===== config.mk =====
export PLATFORM = asap7
export DESIGN_NAME = load_store_unit
export DESIGN_NICKNAME = d
export VERILOG_FILES = /design/src/rtl/riscv_pkg.sv /design/src/rtl/lsu_align.sv /design/src/rtl/load_store_unit.sv
export SDC_FILE = /design/constraint.sdc
export NUM_CORES = 1
export LEC_CHECK = 0
export ABC_AREA = 1
export ABC_CLOCK_PERIOD_IN_PS = 340
export BUFFER_PORTS_ARGS = -buffer_cell BUFx2_ASAP7_75t_R
export CAP_MARGIN = 30
export CORE_MARGIN = 1.2
export CORE_UTILIZATION = 54
export CORNER = BC
export CTS_BUF_LIST = BUFx8_ASAP7_75t_R
export DETAILED_ROUTE_END_ITERATION = 16
export MAX_ROUTING_LAYER = M5
export PLACE_DENSITY = 0.84
export SKIP_CTS_REPAIR_TIMING = 1
export SLEW_MARGIN = 20
export SYNTH_ARGS = -nofsm -noshare
export SYNTH_HDL_FRONTEND = slang
export SYNTH_SLANG_ARGS = --single-unit

===== constraint.sdc =====
# times in ps, capacitances in fF
create_clock -name clk -period 340 [get_ports clk]
set_clock_uncertainty 10 [all_clocks]
set_input_delay 17 -clock clk [delete_from_list [all_inputs] [get_ports clk]]
set_output_delay 17 -clock clk [all_outputs]
set_load 2 [all_outputs]

===== src/rtl/riscv_pkg.sv =====
// Shared RISC-V load/store definitions: funct3 size/sign codes, LSU FSM
// states and the access-size type.
package riscv_pkg;

  localparam logic [2:0] FN3_B  = 3'b000;
  localparam logic [2:0] FN3_H  = 3'b001;
  localparam logic [2:0] FN3_W  = 3'b010;
  localparam logic [2:0] FN3_D  = 3'b011;
  localparam logic [2:0] FN3_BU = 3'b100;
  localparam logic [2:0] FN3_HU = 3'b101;

  typedef enum logic [1:0] {
    ST_IDLE   = 2'd0,
    ST_ACCESS = 2'd1,
    ST_DONE   = 2'd2
  } lsu_state_e;

  typedef enum logic [1:0] {
    SZ_BYTE   = 2'd0,
    SZ_HALF   = 2'd1,
    SZ_WORD   = 2'd2,
    SZ_DOUBLE = 2'd3
  } lsu_size_e;

  // Access size is carried directly in the low two funct3 bits.
  function automatic lsu_size_e fn3_size(input logic [2:0] fn3);
    return lsu_size_e'(fn3[1:0]);
  endfunction

  // Unsigned variants exist only for loads; doubles only on RV64.
  function automatic logic fn3_legal(input logic [2:0] fn3, input logic is_store,
                                     input int xlen);
    case (fn3)
      FN3_B, FN3_H, FN3_W: return 1'b1;
      FN3_D:               return (xlen == 64);
      FN3_BU, FN3_HU:      return !is_store;
      default:             return 1'b0;
    endcase
  endfunction

endpackage


===== src/rtl/lsu_align.sv =====
// Combinational lane logic for the LSU: legality/misalignment detection,
// byte enables, store-data replication and load shift/extension.
// The offset is forced down to the access size, so misaligned requests
// land on the naturally aligned container.
module lsu_align
  import riscv_pkg::*;
#(
  parameter  int XLEN = 32,
  localparam int NB   = XLEN / 8,
  localparam int OFFW = $clog2(NB)
) (
  input  logic [2:0]      fn3_i,
  input  logic            is_store_i,
  input  logic [OFFW-1:0] off_i,
  input  logic [XLEN-1:0] wdata_i,
  input  logic [XLEN-1:0] mem_rdata_i,
  output logic            illegal_o,
  output logic            misaligned_o,
  output logic [NB-1:0]   be_o,
  output logic [XLEN-1:0] wdata_o,
  output logic [XLEN-1:0] rdata_o
);

  lsu_size_e       size;
  logic [OFFW-1:0] size_mask;
  logic [OFFW-1:0] aoff;
  logic [NB-1:0]   lanes;
  logic [XLEN-1:0] shifted;
  logic [XLEN-1:0] keep;
  logic            sign;

  // Decode size, place lanes, replicate store data, extend load data.
  always_comb begin
    size      = fn3_size(fn3_i);
    size_mask = '0;
    lanes     = '0;
    case (size)
      SZ_BYTE:   begin size_mask = OFFW'(0); lanes = NB'(8'h01); end
      SZ_HALF:   begin size_mask = OFFW'(1); lanes = NB'(8'h03); end
      SZ_WORD:   begin size_mask = OFFW'(3); lanes = NB'(8'h0F); end
      default:   begin size_mask = OFFW'(7); lanes = NB'(8'hFF); end
    endcase
    illegal_o    = !fn3_legal(fn3_i, is_store_i, XLEN);
    misaligned_o = |(off_i & size_mask);
    aoff         = off_i & ~size_mask;
    be_o         = lanes << aoff;

    wdata_o = '0;
    for (int i = 0; i < NB; i++) begin
      wdata_o[8*i +: 8] = wdata_i[8*(i & int'(size_mask)) +: 8];
    end

    shifted = mem_rdata_i >> {aoff, 3'b000};
    keep    = '0;
    for (int b = 0; b < XLEN; b++) begin
      keep[b] = (b < (8 << int'(size)));
    end
    sign    = !fn3_i[2] && (|(shifted & (keep ^ (keep >> 1))));
    rdata_o = (shifted & keep) | ({XLEN{sign}} & ~keep);
  end

endmodule


===== src/rtl/load_store_unit.sv =====
// RISC-V load/store unit: IDLE -> ACCESS (LATENCY cycles) -> DONE.
// Errors (illegal fn3, and misalignment when LSU_MISALIGN_TRAP_EN is
// defined) skip the memory and go straight to DONE with err.
// Without LSU_MISALIGN_TRAP_EN, misaligned addresses are aligned down.
module load_store_unit
  import riscv_pkg::*;
#(
  parameter int XLEN    = 32,
  parameter int MEM_AW  = 10,
  parameter int LATENCY = 2
) (
  input  logic              clk,
  input  logic              reset,
  input  logic              req_valid,
  input  logic              req_store,
  input  logic [2:0]        fn3,
  input  logic [XLEN-1:0]   addr,
  input  logic [XLEN-1:0]   wdata,
  output logic              stall,
  output logic              resp_valid,
  output logic [XLEN-1:0]   rdata,
  output logic              err,
  output logic              mem_en,
  output logic              mem_we,
  output logic [XLEN/8-1:0] mem_be,
  output logic [MEM_AW-1:0] mem_addr,
  output logic [XLEN-1:0]   mem_wdata,
  input  logic [XLEN-1:0]   mem_rdata
);

  localparam int NB   = XLEN / 8;
  localparam int OFFW = $clog2(NB);

  lsu_state_e      state_q, state_d;
  logic [3:0]      cnt_q, cnt_d;
  logic [MEM_AW-1:0] mem_addr_q, mem_addr_d;
  logic [NB-1:0]   mem_be_q, mem_be_d;
  logic            mem_we_q, mem_we_d;
  logic [XLEN-1:0] mem_wdata_q, mem_wdata_d;
  logic [2:0]      fn3_q, fn3_d;
  logic [OFFW-1:0] off_q, off_d;
  logic [XLEN-1:0] rdata_q, rdata_d;
  logic            err_q, err_d;

  logic            idle;
  logic [2:0]      al_fn3;
  logic            al_store;
  logic [OFFW-1:0] al_off;
  logic            al_illegal, al_misaligned, req_err;
  logic [NB-1:0]   al_be;
  logic [XLEN-1:0] al_wdata, al_rdata;
  logic            addr_unused;

  // The aligner sees the live request in IDLE and the captured one later.
  assign idle     = (state_q == ST_IDLE);
  assign al_fn3   = idle ? fn3 : fn3_q;
  assign al_store = idle ? req_store : mem_we_q;
  assign al_off   = idle ? addr[OFFW-1:0] : off_q;

  lsu_align #(.XLEN(XLEN)) u_align (
    .fn3_i        (al_fn3),
    .is_store_i   (al_store),
    .off_i        (al_off),
    .wdata_i      (wdata),
    .mem_rdata_i  (mem_rdata),
    .illegal_o    (al_illegal),
    .misaligned_o (al_misaligned),
    .be_o         (al_be),
    .wdata_o      (al_wdata),
    .rdata_o      (al_rdata)
  );

`ifdef LSU_MISALIGN_TRAP_EN
  assign req_err = al_illegal | al_misaligned;
`else
  logic misalign_unused;
  assign misalign_unused = al_misaligned;
  assign req_err         = al_illegal;
`endif

  // Address bits above the memory window are ignored (wrap).
  assign addr_unused = ^addr[XLEN-1:MEM_AW+OFFW];

  // State, counter and captured access registers.
  always_ff @(posedge clk) begin
    if (!reset) begin
      state_q     <= ST_IDLE;
      cnt_q       <= '0;
      mem_addr_q  <= '0;
      mem_be_q    <= '0;
      mem_we_q    <= 1'b0;
      mem_wdata_q <= '0;
      fn3_q       <= '0;
      off_q       <= '0;
      rdata_q     <= '0;
      err_q       <= 1'b0;
    end else begin
      state_q     <= state_d;
      cnt_q       <= cnt_d;
      mem_addr_q  <= mem_addr_d;
      mem_be_q    <= mem_be_d;
      mem_we_q    <= mem_we_d;
      mem_wdata_q <= mem_wdata_d;
      fn3_q       <= fn3_d;
      off_q       <= off_d;
      rdata_q     <= rdata_d;
      err_q       <= err_d;
    end
  end

  // Next-state logic: accept in IDLE, count down in ACCESS, respond in DONE.
  always_comb begin
    state_d     = state_q;
    cnt_d       = cnt_q;
    mem_addr_d  = mem_addr_q;
    mem_be_d    = mem_be_q;
    mem_we_d    = mem_we_q;
    mem_wdata_d = mem_wdata_q;
    fn3_d       = fn3_q;
    off_d       = off_q;
    rdata_d     = rdata_q;
    err_d       = err_q;
    unique case (state_q)
      ST_IDLE: begin
        if (req_valid) begin
          rdata_d = '0;
          err_d   = req_err;
          fn3_d   = fn3;
          off_d   = addr[OFFW-1:0];
          if (req_err) begin
            state_d = ST_DONE;
            cnt_d   = '0;
          end else begin
            state_d     = ST_ACCESS;
            cnt_d       = 4'(LATENCY - 1);
            mem_addr_d  = addr[MEM_AW+OFFW-1:OFFW];
            mem_be_d    = al_be;
            mem_we_d    = req_store;
            mem_wdata_d = al_wdata;
          end
        end
      end
      ST_ACCESS: begin
        if (cnt_q == 4'd0) begin
          state_d = ST_DONE;
          if (!mem_we_q) rdata_d = al_rdata;
        end else begin
          cnt_d = cnt_q - 4'd1;
        end
      end
      ST_DONE: state_d = ST_IDLE;
      default: state_d = ST_IDLE;
    endcase
  end

  assign stall      = (idle && req_valid) || (state_q == ST_ACCESS);
  assign resp_valid = (state_q == ST_DONE);
  assign err        = (state_q == ST_DONE) && err_q;
  assign rdata      = rdata_q;
  assign mem_en     = (state_q == ST_ACCESS);
  assign mem_we     = mem_we_q;
  assign mem_be     = mem_be_q;
  assign mem_addr   = mem_addr_q;
  assign mem_wdata  = mem_wdata_q;

endmodule

* Word-level counts from Yosys, hierarchy flattened *
Index checks and enable logic that the tools add are counted.

storage, ports and cells
  flip-flop bits (word level) = 91
  input port bits = 103
  output and inout port bits = 83
  logic and storage cells = 106

cells by class
  add/subtract/negate cells = 1
  order comparisons = 32
  equal/unequal tests = 11
  shifts and indexed selects = 6
  muxes and demuxes = 18
  bitwise gates (word level) = 8
  reduce and logical (&&, ||, !) cells = 20

operator list
  kind                                                                          count
  6-bit by 32-bit less-than comparator with 1-bit output, first input constant  16
  5-bit by 32-bit less-than comparator with 1-bit output, first input constant  8
  4-bit by 32-bit less-than comparator with 1-bit output, first input constant  4
  32-bit AND                                                                    3
  32-bit two-way mux                                                            3
  3-bit by 32-bit less-than comparator with 1-bit output, first input constant  2
  32-bit one-hot mux with 2 select lines                                        1
  32-bit by 6-bit variable part select with 8-bit output                        2
  1-bit by 32-bit less-than comparator with 1-bit output, first input constant  1
  2-bit by 32-bit less-than comparator with 1-bit output, first input constant  1
  32-bit inverter                                                               1
  32-bit bitwise OR                                                             1
  32-bit OR reduction                                                           1
  32-bit by 5-bit variable part select with 8-bit output                        1
  4-bit by 2-bit left shift with 32-bit output, first input constant            1
  32-bit by 5-bit right shift with 32-bit output                                1
  32-bit by 31-bit bitwise XOR with 32-bit output                               1
  4-bit one-hot mux with 2 select lines                                         2
  2-bit two-way mux                                                             4
  4-bit two-way mux                                                             2
  2-bit one-hot mux with 2 select lines                                         2
  3-bit == test, second input constant                                          2
  2-bit inequality test, second input constant                                  3
  3-bit AND reduction                                                           2
  other kinds (23)                                                              31

* Logic depth before layout (Yosys ltp) *
Gate-level depths: netlist of the first run.

  depth in word-level cells = 15
  depth in mapped cells = 15

* Cells and area by module *
Synthesis of the first run repeated with hierarchy kept, for this count alone.

second synthesis, totals
  cell total of the unflattened synthesis = 693
  area total of the unflattened synthesis = 81.750 µm²

by module, submodules not included
  module           times used  cells an instance  area each (µm²)  seq. area each (µm²)
  load_store_unit  1           497                62.942           26.536
  lsu_align        1           196                18.808           0.000

* Least setup slack after synthesis of the first run *
OpenSTA, ideal clock, no wires.

  path kind = register to register
  start point = register state_q[1]
  end point = register rdata_q[12] (netlist: rdata[12])
  setup time = 13.9 ps
  arrival = 242.8 ps
  required time = 316.1 ps
  setup slack = 73.3 ps
  stages on the path, launching flop included = 13
  path buffers = 2
  cells stage by stage = DFFHQNx1 BUFx6f AOI21x1 AOI21x1 NAND2x2 NOR2x2 OR3x1 AOI21x1 OAI21x1 BUFx6f OAI21x1 NAND2x1 AOI21x1

on the way
  word-level cells in the longest chain between the ends = 15

ends and longest elaborated chain
  element                                                                                                          RTL line                source
  start: declaration                                                                                               load_store_unit.sv:34   lsu_state_e state_q, state_d;
  start signal: assignment                                                                                         load_store_unit.sv:98   state_q <= state_d;
  parallel branches: the longest is 15 deep, another holds 1-bit by 32-bit less-than comparator with 1-bit output  n/a
  end signal: assignment                                                                                           load_store_unit.sv:106  rdata_q <= rdata_d;
  end: declaration                                                                                                 load_store_unit.sv:42   logic [XLEN-1:0] rdata_q, rdata_d;

Several ways; the timed one is not identified. The select of a mux whose other input is x is not followed.
A chain may end at the register's enable or synchronous reset.

* Worst setup path in the final report of the first run *
  start point = register state_q[1]
  end point = register mem_wdata_q[31] (netlist: mem_wdata[31])

on the way
  word-level cells in the longest chain between the ends = 6

ends and longest elaborated chain
  element                                                                                                         RTL line                                       source
  2-bit logical NOT *                                                                                             load_store_unit.sv:55, load_store_unit.sv:123
  parallel branches: the longest is 5 deep, another holds 32-bit by 6-bit variable part select with 8-bit output  n/a
  end signal: assignment                                                                                          load_store_unit.sv:103                         mem_wdata_q <= mem_wdata_d;
  end: declaration                                                                                                load_store_unit.sv:39                          logic [XLEN-1:0] mem_wdata_q, mem_wdata_d;

Mark *: on every way between the ends.

==> metrics.txt, run 1 <==
GRT Util Overall 13.9%; MaxCap Viol Count 0; Post-Syn Nets 736; total gr overflow 0; Placement Rows 42; Die X-Extent 14.1 microns; destination of the worst register-to-register timing path mem_wdata[31]$_SDFFE_PN0P_; logic depth of the worst register-to-register path 8; flip-flop and latch count after synthesis 91; overall power of the completed layout 1.61 mW; share of synthesized cell area in and, or, nand and nor gates 20.5%; drt initial violations 68; async set-reset flop share out of synthesis 0%; min cycle time layout 324 ps; type of the setup path with the least slack reg2reg; data required time at the worst endpoint 364 ps; type of the tightest min-delay check in2reg; register clock-pin slew on the reported worst setup and hold paths 14 ps; number of max-slew violations in the final report 0; Peak VDD IR 0.00682 V; share of synthesized area occupied by flip-flops and latches 35.8%; Routed WL 1810 microns; number of cells in the design after placement 854; Syn-to-layout area delta 27.0%; startpoint of the lowest-slack register-to-register path state_q[1]$_SDFFE_PN0P_; area share of xor/xnor cells in the synthesized design 0%; ratio of cells with drive above 1 in the final layout 44.8%; distinct cell type count of the synthesized netlist 28; cts bufs inserted 9; Diodes inserted 0; initial core utilization 56.1%; number of detailed-route iterations in the first pass 4; clock insertion delay at the later pin of the skew report 42 ps; level count of the clock H-tree 3; Die Span Y 14.1 microns; status finished clean; gp weighted congestion 0.624; TritonCTS Sinks 91; first-pass GRT wire length 2710 microns; critical path capture point mem_wdata[31]$_SDFFE_PN0P_; arithmetic-cell share of the synthesized area counting full adders, half adders and majority gates 0%; core footprint 132 sq um; deepest clock path buffer count 2; type of destination of the critical path flop; most used flip-flop cell after synthesis DFFHQNx1_ASAP7_75t_R; setup TNS after final layout 0 ps; fill cell total of the finished layout 649; via count 6250; critical-path maximum fanout 41; cell type with the largest total area after synthesis DFFHQNx1_ASAP7_75t_R; Worst Max-Slew Pin Slew 128 ps; area of the die 199 sq um; Synthesis Warnings 1; via count of the first global-routing pass 5625; largest family of logic cells by synthesized area compound AO/OA/AOI/OAI gates; FF-to-FF setup slack 16 ps; total standard cell area after synthesis 74.2 sq um; period utilisation layout 95.4%; number of antenna-violating nets in the routed design 0; TritonCTS clock tree done; Finished Layout Cells 942; net count reported at finish 956; I/O pin cnt 186; power density of the placed cells 17100 mW/mm^2; critical path launch point type flop; cell at the root of the clock tree BUFx8_ASAP7_75t_R; cell types with the largest area share after synthesis DFFHQNx1_ASAP7_75t_R, NAND2x1_ASAP7_75t_R, OA21x2_ASAP7_75t_R, AOI21x1_ASAP7_75t_R, INVx1_ASAP7_75t_R; total DRC errors in the routed layout 0; synthesized area per cell 0.117 sq um; WL per Instance 1.92 microns; Critical path origin state_q[1]$_SDFFE_PN0P_; DP HPWL 1310 microns; final-report hold violation count 0; count of port buffers added during placement 165; largest net degree at the start of global routing 52; Worst slew margin 59.9%; # setup viols final 0; final hold slack 1.26 ps; achievable frequency 3080 MHz; complex-gate fraction of the synthesized area 32.5%; static leakage 57.4 nW; post-synthesis instance total 633; setup repair after global routing missed its margin no; vias per cell 6.63; portion of synthesized cell area occupied by the leading cell type 35.8%; CP Data Arrival Time 348 ps
-- cell usage after synthesis (3+ instances only) --
| cell | instances |
|---|---|
| AND2x2_ASAP7_75t_R | 15 |
| AOI21x1_ASAP7_75t_R | 50 |
| BUFx6f_ASAP7_75t_R | 4 |
| OA211x2_ASAP7_75t_R | 6 |
| BUFx3_ASAP7_75t_R | 5 |
| NAND3x1_ASAP7_75t_R | 6 |
| NAND2x1_ASAP7_75t_R | 104 |
| DFFHQNx1_ASAP7_75t_R | 91 |
| INVx1_ASAP7_75t_R | 104 |
| NOR2x2_ASAP7_75t_R | 3 |
| OA21x2_ASAP7_75t_R | 82 |
| NOR2x1_ASAP7_75t_R | 13 |
| AND3x1_ASAP7_75t_R | 16 |
| AO32x1_ASAP7_75t_R | 12 |
| AO21x1_ASAP7_75t_R | 47 |
| NAND2x2_ASAP7_75t_R | 3 |
| BUFx2_ASAP7_75t_R | 33 |
| OAI21x1_ASAP7_75t_R | 29 |
-- per-stage QoR --
stage | util, % | area, sq um | setup slack [ps]
finish | 71.2 | 94.2 | 15.6
global route | 71.2 | 94.2 | 10.1
CTS | 67.3 | 89.0 | 22.7
detailed placement | 65.5 | 86.6 | 21.8
global placement | 65.5 | 86.6 | 27.7
floorplan | - | 74.2 | 73.3
-- cell families (layout without fill, tap and decap cells) --
group	count (synthesis)	count (layout)
flops	91	91
compound gates	228	228
buf+inv	150	375
simple gates	164	164
-- flip-flops by register name (all words and copies together), names as in the netlist --
name       count
cnt_q          4
mem_we         1
rdata         32
state_q        2
mem_wdata     32
mem_addr      10
mem_be         4
off_q          2
fn3_q          3
err_q          1
-- worst max-delay path: stages, from the launching register on --
cell and delay (ps):
DFFHQNx1_ASAP7_75t_R 62, AND2x4_ASAP7_75t_R 29, AOI21x1_ASAP7_75t_R 28, BUFx3_ASAP7_75t_R 33
OA22x2_ASAP7_75t_R 31, NAND2x2_ASAP7_75t_R 8, INVx1_ASAP7_75t_R 23, BUFx6f_ASAP7_75t_R 25
AO32x1_ASAP7_75t_R 31
-- how the worst min path moves through the flow --
stage | to | slack [ps] | from | cells after the start
finish | mem_addr[1]$_SDFFE_PN0P_ | 1 | addr[3] | 4
global placement | mem_wdata[9]$_SDFFE_PN0P_ | 27 | wdata[9] | 3
detailed placement | mem_wdata[8]$_SDFFE_PN0P_ | 27 | wdata[8] | 3
global route | mem_addr[7]$_SDFFE_PN0P_ | 0.07 | addr[9] | 4
floorplan | mem_wdata[8]$_SDFFE_PN0P_ | 13 | wdata[8] | 2
CTS | mem_wdata[8]$_SDFFE_PN0P_ | -19 | wdata[8] | 3
-- layer usage --
layer | share of wire (%) | track usage (%) | vias up | routed length [microns]
M1 | - | - | 2477 | -
M2 | 35 | 23.0 | 3220 | 635
M3 | 47 | 20.2 | 449 | 849
M4 | 13 | 4.92 | 104 | 227
M5 | 5.5 | 4.38 | 0 | 99
M6 | 0 | - | 0 | 0
M7 | 0 | - | - | 0
-- cells in the final DEF (no fill, tap or decap) --
cell type / n
OAI21x1_ASAP7_75t_R: 29
BUFx2_ASAP7_75t_R: 237
NAND3x1_ASAP7_75t_R: 6
OA22x2_ASAP7_75t_R: 1
NAND2x1_ASAP7_75t_R: 103
AND3x1_ASAP7_75t_R: 16
INVx4_ASAP7_75t_R: 1
BUFx8_ASAP7_75t_R: 11
NOR2x2_ASAP7_75t_R: 3
INVx1_ASAP7_75t_R: 104
AND2x4_ASAP7_75t_R: 1
AOI211x1_ASAP7_75t_R: 1
AOI21x1_ASAP7_75t_R: 50
AO21x1_ASAP7_75t_R: 47
INVx5_ASAP7_75t_R: 2
AND4x1_ASAP7_75t_R: 1
OR3x1_ASAP7_75t_R: 1
AO32x1_ASAP7_75t_R: 12
DFFHQNx1_ASAP7_75t_R: 91
NAND2x2_ASAP7_75t_R: 4
NOR2x1_ASAP7_75t_R: 13
AND2x2_ASAP7_75t_R: 15
INVx3_ASAP7_75t_R: 3
BUFx3_ASAP7_75t_R: 14
OA211x2_ASAP7_75t_R: 6
BUFx6f_ASAP7_75t_R: 2
INVx2_ASAP7_75t_R: 1
OA21x2_ASAP7_75t_R: 82
OR2x2_ASAP7_75t_R: 1
-- area by class of cell --
cell class              count  area (sq um)  share of cell area (%)
multi-input cells         392          39.4                    41.8
flip-flops and latches     91          26.5                    28.2
repair buffers            253          18.8                    20.0
inverters                 106          4.68                    4.97
well taps                  84          2.45                    2.60
clock buffers              11          1.92                    2.04
clock inverters             5         0.437                   0.464
-- report_power, final --
group	leakage [nW]	switching [mW]	total, mW	internal (mW)
registers	14.8	0.0317	0.549	0.518
clock network	2.00	0.156	0.312	0.156
logic	40.5	0.439	0.753	0.315
total	57.4	0.626	1.61	0.988
Power figures use the tool's default switching activity.
==> run 2: changes to the inputs <==
--- a/config.mk
+++ b/config.mk
@@ -7,15 +7,15 @@
 export LEC_CHECK = 0
 export ABC_AREA = 1
 export ABC_CLOCK_PERIOD_IN_PS = 340
-export BUFFER_PORTS_ARGS = -buffer_cell BUFx2_ASAP7_75t_R
 export CAP_MARGIN = 30
 export CORE_MARGIN = 1.2
 export CORE_UTILIZATION = 54
 export CORNER = BC
 export CTS_BUF_LIST = BUFx8_ASAP7_75t_R
 export DETAILED_ROUTE_END_ITERATION = 16
+export DONT_BUFFER_PORTS = 1
 export MAX_ROUTING_LAYER = M5
-export PLACE_DENSITY = 0.84
+export PLACE_DENSITY = 0.72
 export SKIP_CTS_REPAIR_TIMING = 1
 export SLEW_MARGIN = 20
 export SYNTH_ARGS = -nofsm -noshare
==> metrics.txt, run 2 (same netlist as run 1, synthesis figures left out) <==
internal power of the cells 0.980 mW (was 0.988 mW); final-report hold violation count 16 (was 0); design area 87.6 sq um (was 94.2 sq um); commonest cells after routing, fill and taps aside BUFx2_ASAP7_75t_R, INVx1_ASAP7_75t_R, NAND2x1_ASAP7_75t_R, DFFHQNx1_ASAP7_75t_R, OA21x2_ASAP7_75t_R (unchanged); core footprint 132 sq um (unchanged); power density of the placed cells 18200 mW/mm^2 (was 17100 mW/mm^2); via count of the first global-routing pass 4775 (was 5625); gp weighted congestion 0.648 (was 0.624); setup repair after global routing missed its margin no (unchanged); cell chain of the critical path BUFx3 > AOI21x1 > AOI21x1 > NAND2x2 > BUFx3 > OAI21x1 > OAI21x1 > BUFx3 > OAI21x1 > NAND2x1 > AOI21x1 (was AND2x4 > AOI21x1 > BUFx3 > OA22x2 > NAND2x2 > INVx1 > BUFx6f > AO32x1); portion of total power attributed to the clock network 19.4% (was 19.3%); leading cell type in the layout, fill and taps excluded BUFx2_ASAP7_75t_R (unchanged); slowest CP cell DFFHQNx1_ASAP7_75t_R (unchanged); MaxCap Viol Count 0 (unchanged); achievable frequency 3160 MHz (was 3080 MHz); cts bufs inserted 9 (unchanged); number of antenna-violating nets in the routed design 0 (unchanged); Routed WL 1770 microns (was 1810 microns); CP Data Arrival Time 335 ps (was 348 ps); slowest stage delay, CP 51 ps (was 62 ps); largest net degree at the start of global routing 53 (was 52); GRT Util Overall 12.8% (was 13.9%); fill cell total of the finished layout 668 (was 649); Die X-Extent 14.1 microns (unchanged); via count 5797 (was 6250); setup TNS after final layout 0 ps (unchanged); part of the total power dissipated in sequential elements 34.4% (was 34.0%); Die Span Y 14.1 microns (unchanged); net count reported at finish 862 (was 956); area of the die 199 sq um (unchanged); violated checks hold timing; Worst Setup Slack post-DPL 30.9 ps (was 21.8 ps); Placement Rows 42 (unchanged); TritonCTS Sinks 91 (unchanged); footprint of the multi-input gates 39.4 sq um (unchanged); initial core utilization 56.1% (unchanged); data required time at the worst endpoint 358 ps (was 364 ps); Worst Max-Slew Pin Slew 180 ps (was 128 ps); first-pass GRT wire length 2460 microns (was 2710 microns); net switching share of the total power 38.5% (was 38.8%); WL per Instance 2.09 microns (was 1.92 microns); cell at the root of the clock tree BUFx8_ASAP7_75t_R (unchanged); critical path launch point type flop (unchanged); total DRC errors in the routed layout 0 (unchanged); Util after Layout 66.2% (was 71.2%); static leakage 52.8 nW (was 57.4 nW); final hold slack -15.4 ps (was 1.26 ps); ratio of cells with drive above 1 in the final layout 37.8% (was 44.8%); type of destination of the critical path flop (unchanged); status complete, but fails checks (was finished clean); crit path setup slack, layout 23.5 ps (was 15.6 ps); vias per cell 6.84 (was 6.63); min cycle time layout 316 ps (was 324 ps); Syn-to-layout area delta 18.1% (was 27.0%); drt initial violations 119 (was 68); number of detailed-route iterations in the first pass 4 (unchanged); I/O pin cnt 186 (unchanged); number of max-slew violations in the final report 0 (unchanged); DP HPWL 1230 microns (was 1310 microns); Combinational Power Share 46.2% (was 46.7%); total gr overflow 0 (unchanged); TritonCTS clock tree done (unchanged); count of port buffers added during placement 0 (was 165); clock insertion delay at the later pin of the skew report 42 ps (about the same); Worst slew margin 43.8% (was 59.9%); Placed Area 74.7 sq um (was 86.6 sq um); period utilisation layout 93.1% (was 95.4%); sequential cell area in the final layout 26.5 sq um (unchanged); register clock-pin slew on the reported worst setup and hold paths 15 ps (was 14 ps); Diodes inserted 0 (unchanged); type of the setup path with the least slack reg2reg (unchanged); deepest clock path buffer count 2 (unchanged); critical-path maximum fanout 31 (was 41); Sw Pwr 0.612 mW (was 0.626 mW); # setup viols final 0 (unchanged); level count of the clock H-tree 3 (unchanged); Peak VDD IR 0.00548 V (was 0.00682 V); type of the tightest min-delay check in2reg (unchanged)
[run 2: worst max-delay path, delay by kind of cell (launching register included)]
family,cells,cell delay [ps]
AND/OR/NAND/NOR,2,24
flip-flops,1,51
AO/OA/AOI/OAI,6,98
buffers and inverters,3,104
[run 2: per-stage QoR]
step | total power [mW] | std cells
3_3_place_gp | 1.20 | 690
4_1_cts | 1.51 | 706
2_1_floorplan | 1.16 | 633
5_1_grt | 1.64 | 848
6_report | 1.59 | 848
3_5_place_dp | 1.21 | 690
[run 2: path summary, 6_finish.rpt]
check                                             start                         end  slack [ps]  cells past startpoint
worst max register to register  state_q[0]$_SDFFE_PN0P_      rdata[25]$_SDFFE_PN0P_          24                     11
worst max-delay path            state_q[0]$_SDFFE_PN0P_      rdata[25]$_SDFFE_PN0P_          24                     11
worst min register to register    cnt_q[3]$_SDFFE_PN0P_       cnt_q[3]$_SDFFE_PN0P_          32                      2
worst min-delay path                          wdata[29]  mem_wdata[29]$_SDFFE_PN0P_         -15                      2
[run 2: cell type report]
type	instances	share of cell area, %
inverters	106	5.34
clock inverters	5	0.732
multi-input cells	392	44.9
repair buffers	159	13.7
well taps	84	2.80
flip-flops and latches	91	30.3
clock buffers	11	2.20
[run 2: power by group through the flow]
stage	Clock, mW	Combinational [mW]	Sequential (mW)
2_1_floorplan	0	0.608	0.556
3_3_place_gp	0	0.638	0.561
3_5_place_dp	0	0.645	0.561
6_report	0.309	0.736	0.547
4_1_cts	0.311	0.647	0.547
5_1_grt	0.322	0.769	0.550
[run 2: metal layers]
layer  up-vias  global-route usage [%]  wire length, microns
M6           0                       -                     0
M2        2976                    21.0                   610
M3         414                    17.4                   787
M1        2289                       -                     -
M5           0                    5.52                   136
M4         118                    5.00                   236
M7           -                       -                     0
==> run 3: changes to the inputs <==
--- a/config.mk
+++ b/config.mk
@@ -5,8 +5,8 @@
 export SDC_FILE = /design/constraint.sdc
 export NUM_CORES = 1
 export LEC_CHECK = 0
-export ABC_AREA = 1
-export ABC_CLOCK_PERIOD_IN_PS = 340
+export ABC_AREA = 0
+export ABC_CLOCK_PERIOD_IN_PS = 410
 export CAP_MARGIN = 30
 export CORE_MARGIN = 1.2
 export CORE_UTILIZATION = 54
==> constraint.sdc (replaced) <==
# times in ps, capacitances in fF
create_clock -name clk -period 410 [get_ports clk]
set_clock_uncertainty 10 [all_clocks]
set_input_delay 20.5 -clock clk [delete_from_list [all_inputs] [get_ports clk]]
set_output_delay 20.5 -clock clk [all_outputs]
set_load 2 [all_outputs]
==> metrics.txt, run 3 <==
most used flip-flop cell after synthesis DFFHQNx1_ASAP7_75t_R (unchanged); TritonCTS clock tree done (unchanged); gp weighted congestion 0.642 (was 0.648); fill cell total of the finished layout 664 (was 668); net switching share of the total power 39.6% (was 38.5%); area of the die 192 sq um (was 199 sq um); data required time at the worst endpoint 439 ps (was 358 ps); cell types with the largest area share after synthesis DFFHQNx1_ASAP7_75t_R, AND3x1_ASAP7_75t_R, OA211x2_ASAP7_75t_R, AO21x1_ASAP7_75t_R, INVx1_ASAP7_75t_R (was DFFHQNx1_ASAP7_75t_R, NAND2x1_ASAP7_75t_R, OA21x2_ASAP7_75t_R, AOI21x1_ASAP7_75t_R, INVx1_ASAP7_75t_R); total gr overflow 0 (unchanged); portion of synthesized cell area occupied by the leading cell type 37.4% (was 35.8%); I/O pin cnt 186 (unchanged); leading cell type in the layout, fill and taps excluded INVx1_ASAP7_75t_R (was BUFx2_ASAP7_75t_R); share of synthesized area occupied by flip-flops and latches 37.4% (was 35.8%); power density of the placed cells 20900 mW/mm^2 (was 18200 mW/mm^2); most frequent cells after synthesis INVx1_ASAP7_75t_R, DFFHQNx1_ASAP7_75t_R, AND3x1_ASAP7_75t_R (was INVx1_ASAP7_75t_R, NAND2x1_ASAP7_75t_R, DFFHQNx1_ASAP7_75t_R); Die X-Extent 13.9 microns (was 14.1 microns); largest net degree at the start of global routing 87 (was 53); TritonCTS Sinks 91 (unchanged); number of detailed-route iterations in the first pass 4 (unchanged); Peak VDD IR 0.00601 V (was 0.00548 V); Cells on Worst Hold Path 4 (was 2); via count 5808 (was 5797); startpoint of the lowest-slack register-to-register path state_q[0]$_SDFFE_PN0P_ (unchanged); Die Span Y 13.9 microns (was 14.1 microns); total standard cell area after synthesis 70.9 sq um (was 74.2 sq um); WL per Instance 2.57 microns (was 2.09 microns); sequential cell area in the final layout 26.5 sq um (unchanged); Diodes inserted 0 (unchanged); Placement Rows 41 (was 42); ratio of cells with drive above 1 in the final layout 32.2% (was 37.8%); initial core utilization 56.2% (was 56.1%); vias per cell 8.11 (was 6.84); DP HPWL 1260 microns (was 1230 microns); Post-Syn Nets 695 (was 736); core footprint 126 sq um (was 132 sq um); achievable frequency 3060 MHz (was 3160 MHz); Worst slew margin 63.2% (was 43.8%); logic depth of the worst register-to-register path 6 (was 11); sum of M3 wire segment lengths after detailed routing 789 microns (was 787 microns); type of the setup path with the least slack reg2reg (unchanged); number of antenna-violating nets in the routed design 0 (unchanged); synthesized area per cell 0.120 sq um (was 0.117 sq um); final hold slack 1.17 ps (was -15.4 ps); portion of total power attributed to the clock network 14.7% (was 19.4%); Sw Pwr 0.638 mW (was 0.612 mW); clock insertion delay at the later pin of the skew report 41 ps (was 42 ps); cts bufs inserted 9 (unchanged); post-synthesis instance total 592 (was 633); Combinational Power Share 51.4% (was 46.2%); status finished clean (was complete, but fails checks); cell at the root of the clock tree BUFx8_ASAP7_75t_R (unchanged); GRT Util Overall 13.8% (was 12.8%); hold path startpoint mem_rdata[9] (was wdata[29]); async set-reset flop share out of synthesis 0% (unchanged); Critical path origin state_q[0]$_SDFFE_PN0P_ (unchanged); critical-path maximum fanout 16 (was 31); deepest clock path buffer count 2 (unchanged); footprint of the multi-input gates 36.3 sq um (was 39.4 sq um); level count of the clock H-tree 3 (unchanged); period utilisation layout 79.7% (was 93.1%); register clock-pin slew on the reported worst setup and hold paths 13 ps (was 15 ps); MaxCap Viol Count 0 (unchanged); part of the total power dissipated in sequential elements 33.9% (was 34.4%); Routed WL 1840 microns (was 1770 microns); net count reported at finish 734 (was 862); type of destination of the critical path flop (unchanged); distinct cell type count of the synthesized netlist 32 (was 28); # setup viols final 0 (unchanged); type of the tightest min-delay check in2reg (unchanged); number of max-slew violations in the final report 0 (unchanged); setup TNS after final layout 0 ps (unchanged); internal power of the cells 0.975 mW (was 0.980 mW); critical path launch point type flop (unchanged); min cycle time layout 327 ps (was 316 ps); Worst Max-Slew Pin Slew 118 ps (was 180 ps); flip-flop and latch count after synthesis 91 (unchanged); final-report hold violation count 0 (was 16); Synthesis Warnings 1 (unchanged); cell type with the largest total area after synthesis DFFHQNx1_ASAP7_75t_R (unchanged); Syn-to-layout area delta 8.82% (was 18.1%); setup repair after global routing missed its margin no (unchanged); count of port buffers added during placement 0 (unchanged); CP Data Arrival Time 356 ps (was 335 ps); number of cells in the design after placement 629 (was 690); total length of routed M4 wires 255 microns (was 236 microns); first-pass GRT wire length 2610 microns (was 2460 microns); most common cell in the synthesized netlist INVx1_ASAP7_75t_R; Finished Layout Cells 716 (was 848); via count of the first global-routing pass 4886 (was 4775); drt initial violations 176 (was 119); total DRC errors in the routed layout 0 (unchanged); commonest cells after routing, fill and taps aside INVx1_ASAP7_75t_R, DFFHQNx1_ASAP7_75t_R, AND3x1_ASAP7_75t_R, BUFx2_ASAP7_75t_R, OA211x2_ASAP7_75t_R (was BUFx2_ASAP7_75t_R, INVx1_ASAP7_75t_R, NAND2x1_ASAP7_75t_R, DFFHQNx1_ASAP7_75t_R, OA21x2_ASAP7_75t_R); total routed wire length on the M2 layer 628 microns (was 610 microns); static leakage 48.9 nW (was 52.8 nW); FF-to-FF setup slack 83 ps (was 24 ps)
[run 3: changes by cell type in the layout (fill, tap and decap cells not counted), sizes merged, moves of 15 or more]
cell | before | now
NAND2 | 107 | 20
BUF | 170 | 89
AND3 | 16 | 84
OA21 | 82 | 23
OA211 | 6 | 60
OR3 | 1 | 53
AOI21 | 50 | 2
OAI21 | 29 | 2
INV | 110 | 95
[run 3: cell type report]
type                    count  share of cell area, %
clock inverters             3                  0.246
inverters                  92                   5.22
multi-input cells         359                   47.1
repair buffers             78                   7.47
clock buffers              11                   2.49
flip-flops and latches     91                   34.4
well taps                  82                   3.10
[run 3: critical path, stage by stage (launching register included)]
cell and delay [ps]:
DFFHQNx1_ASAP7_75t_R 58, AND2x4_ASAP7_75t_R 30, OR3x1_ASAP7_75t_R 42, AO221x1_ASAP7_75t_R 52, OA211x2_ASAP7_75t_R 56, OA31x2_ASAP7_75t_R 36, OR3x2_ASAP7_75t_R 32
[run 3: worst paths after layout]
check | end
setup / recovery | rdata[30]$_SDFFE_PN0P_
hold / removal | rdata[9]$_SDFFE_PN0P_
setup reg to reg | rdata[30]$_SDFFE_PN0P_
hold reg to reg | rdata[9]$_SDFFE_PN0P_
[run 3: metrics by stage]
step	util [%]	worst slack [ps]	instance area (sq um)	power, mW
final	61.2	83.3	77.1	1.61
after detailed placement	55.3	83.6	69.7	1.35
after global placement	55.3	85.2	69.7	1.34
after floorplan	-	149	70.9	1.32
after global routing	61.2	75.3	77.1	1.67
after CTS	56.9	87.4	71.8	1.58
[run 3: cell families (layout without fill, tap and decap cells)]
family	count (synthesis)	in the layout	share of synthesized area (%)
AO/OA/AOI/OAI	174	174	27.7
AND/OR/NAND/NOR	185	185	23.5
buffers and inverters	142	184	11.3
flip-flops	91	91	37.4
[run 3: power groups by stage]
stage	clock network (mW)	logic, mW	registers (mW)
4_1_cts	0.239	0.790	0.547
3_5_place_dp	0	0.788	0.559
3_3_place_gp	0	0.780	0.558
5_1_grt	0.249	0.865	0.551
6_report	0.238	0.829	0.547
2_1_floorplan	0	0.772	0.549
[run 3: layer usage]
metal	vias up	share of wire (%)	global-route usage, %
M4	138	14	4.13
M6	0	0	-
M3	570	43	18.4
M2	2959	34	23.6
M5	0	9.1	6.38
M7	-	0	-
M1	2141	-	-
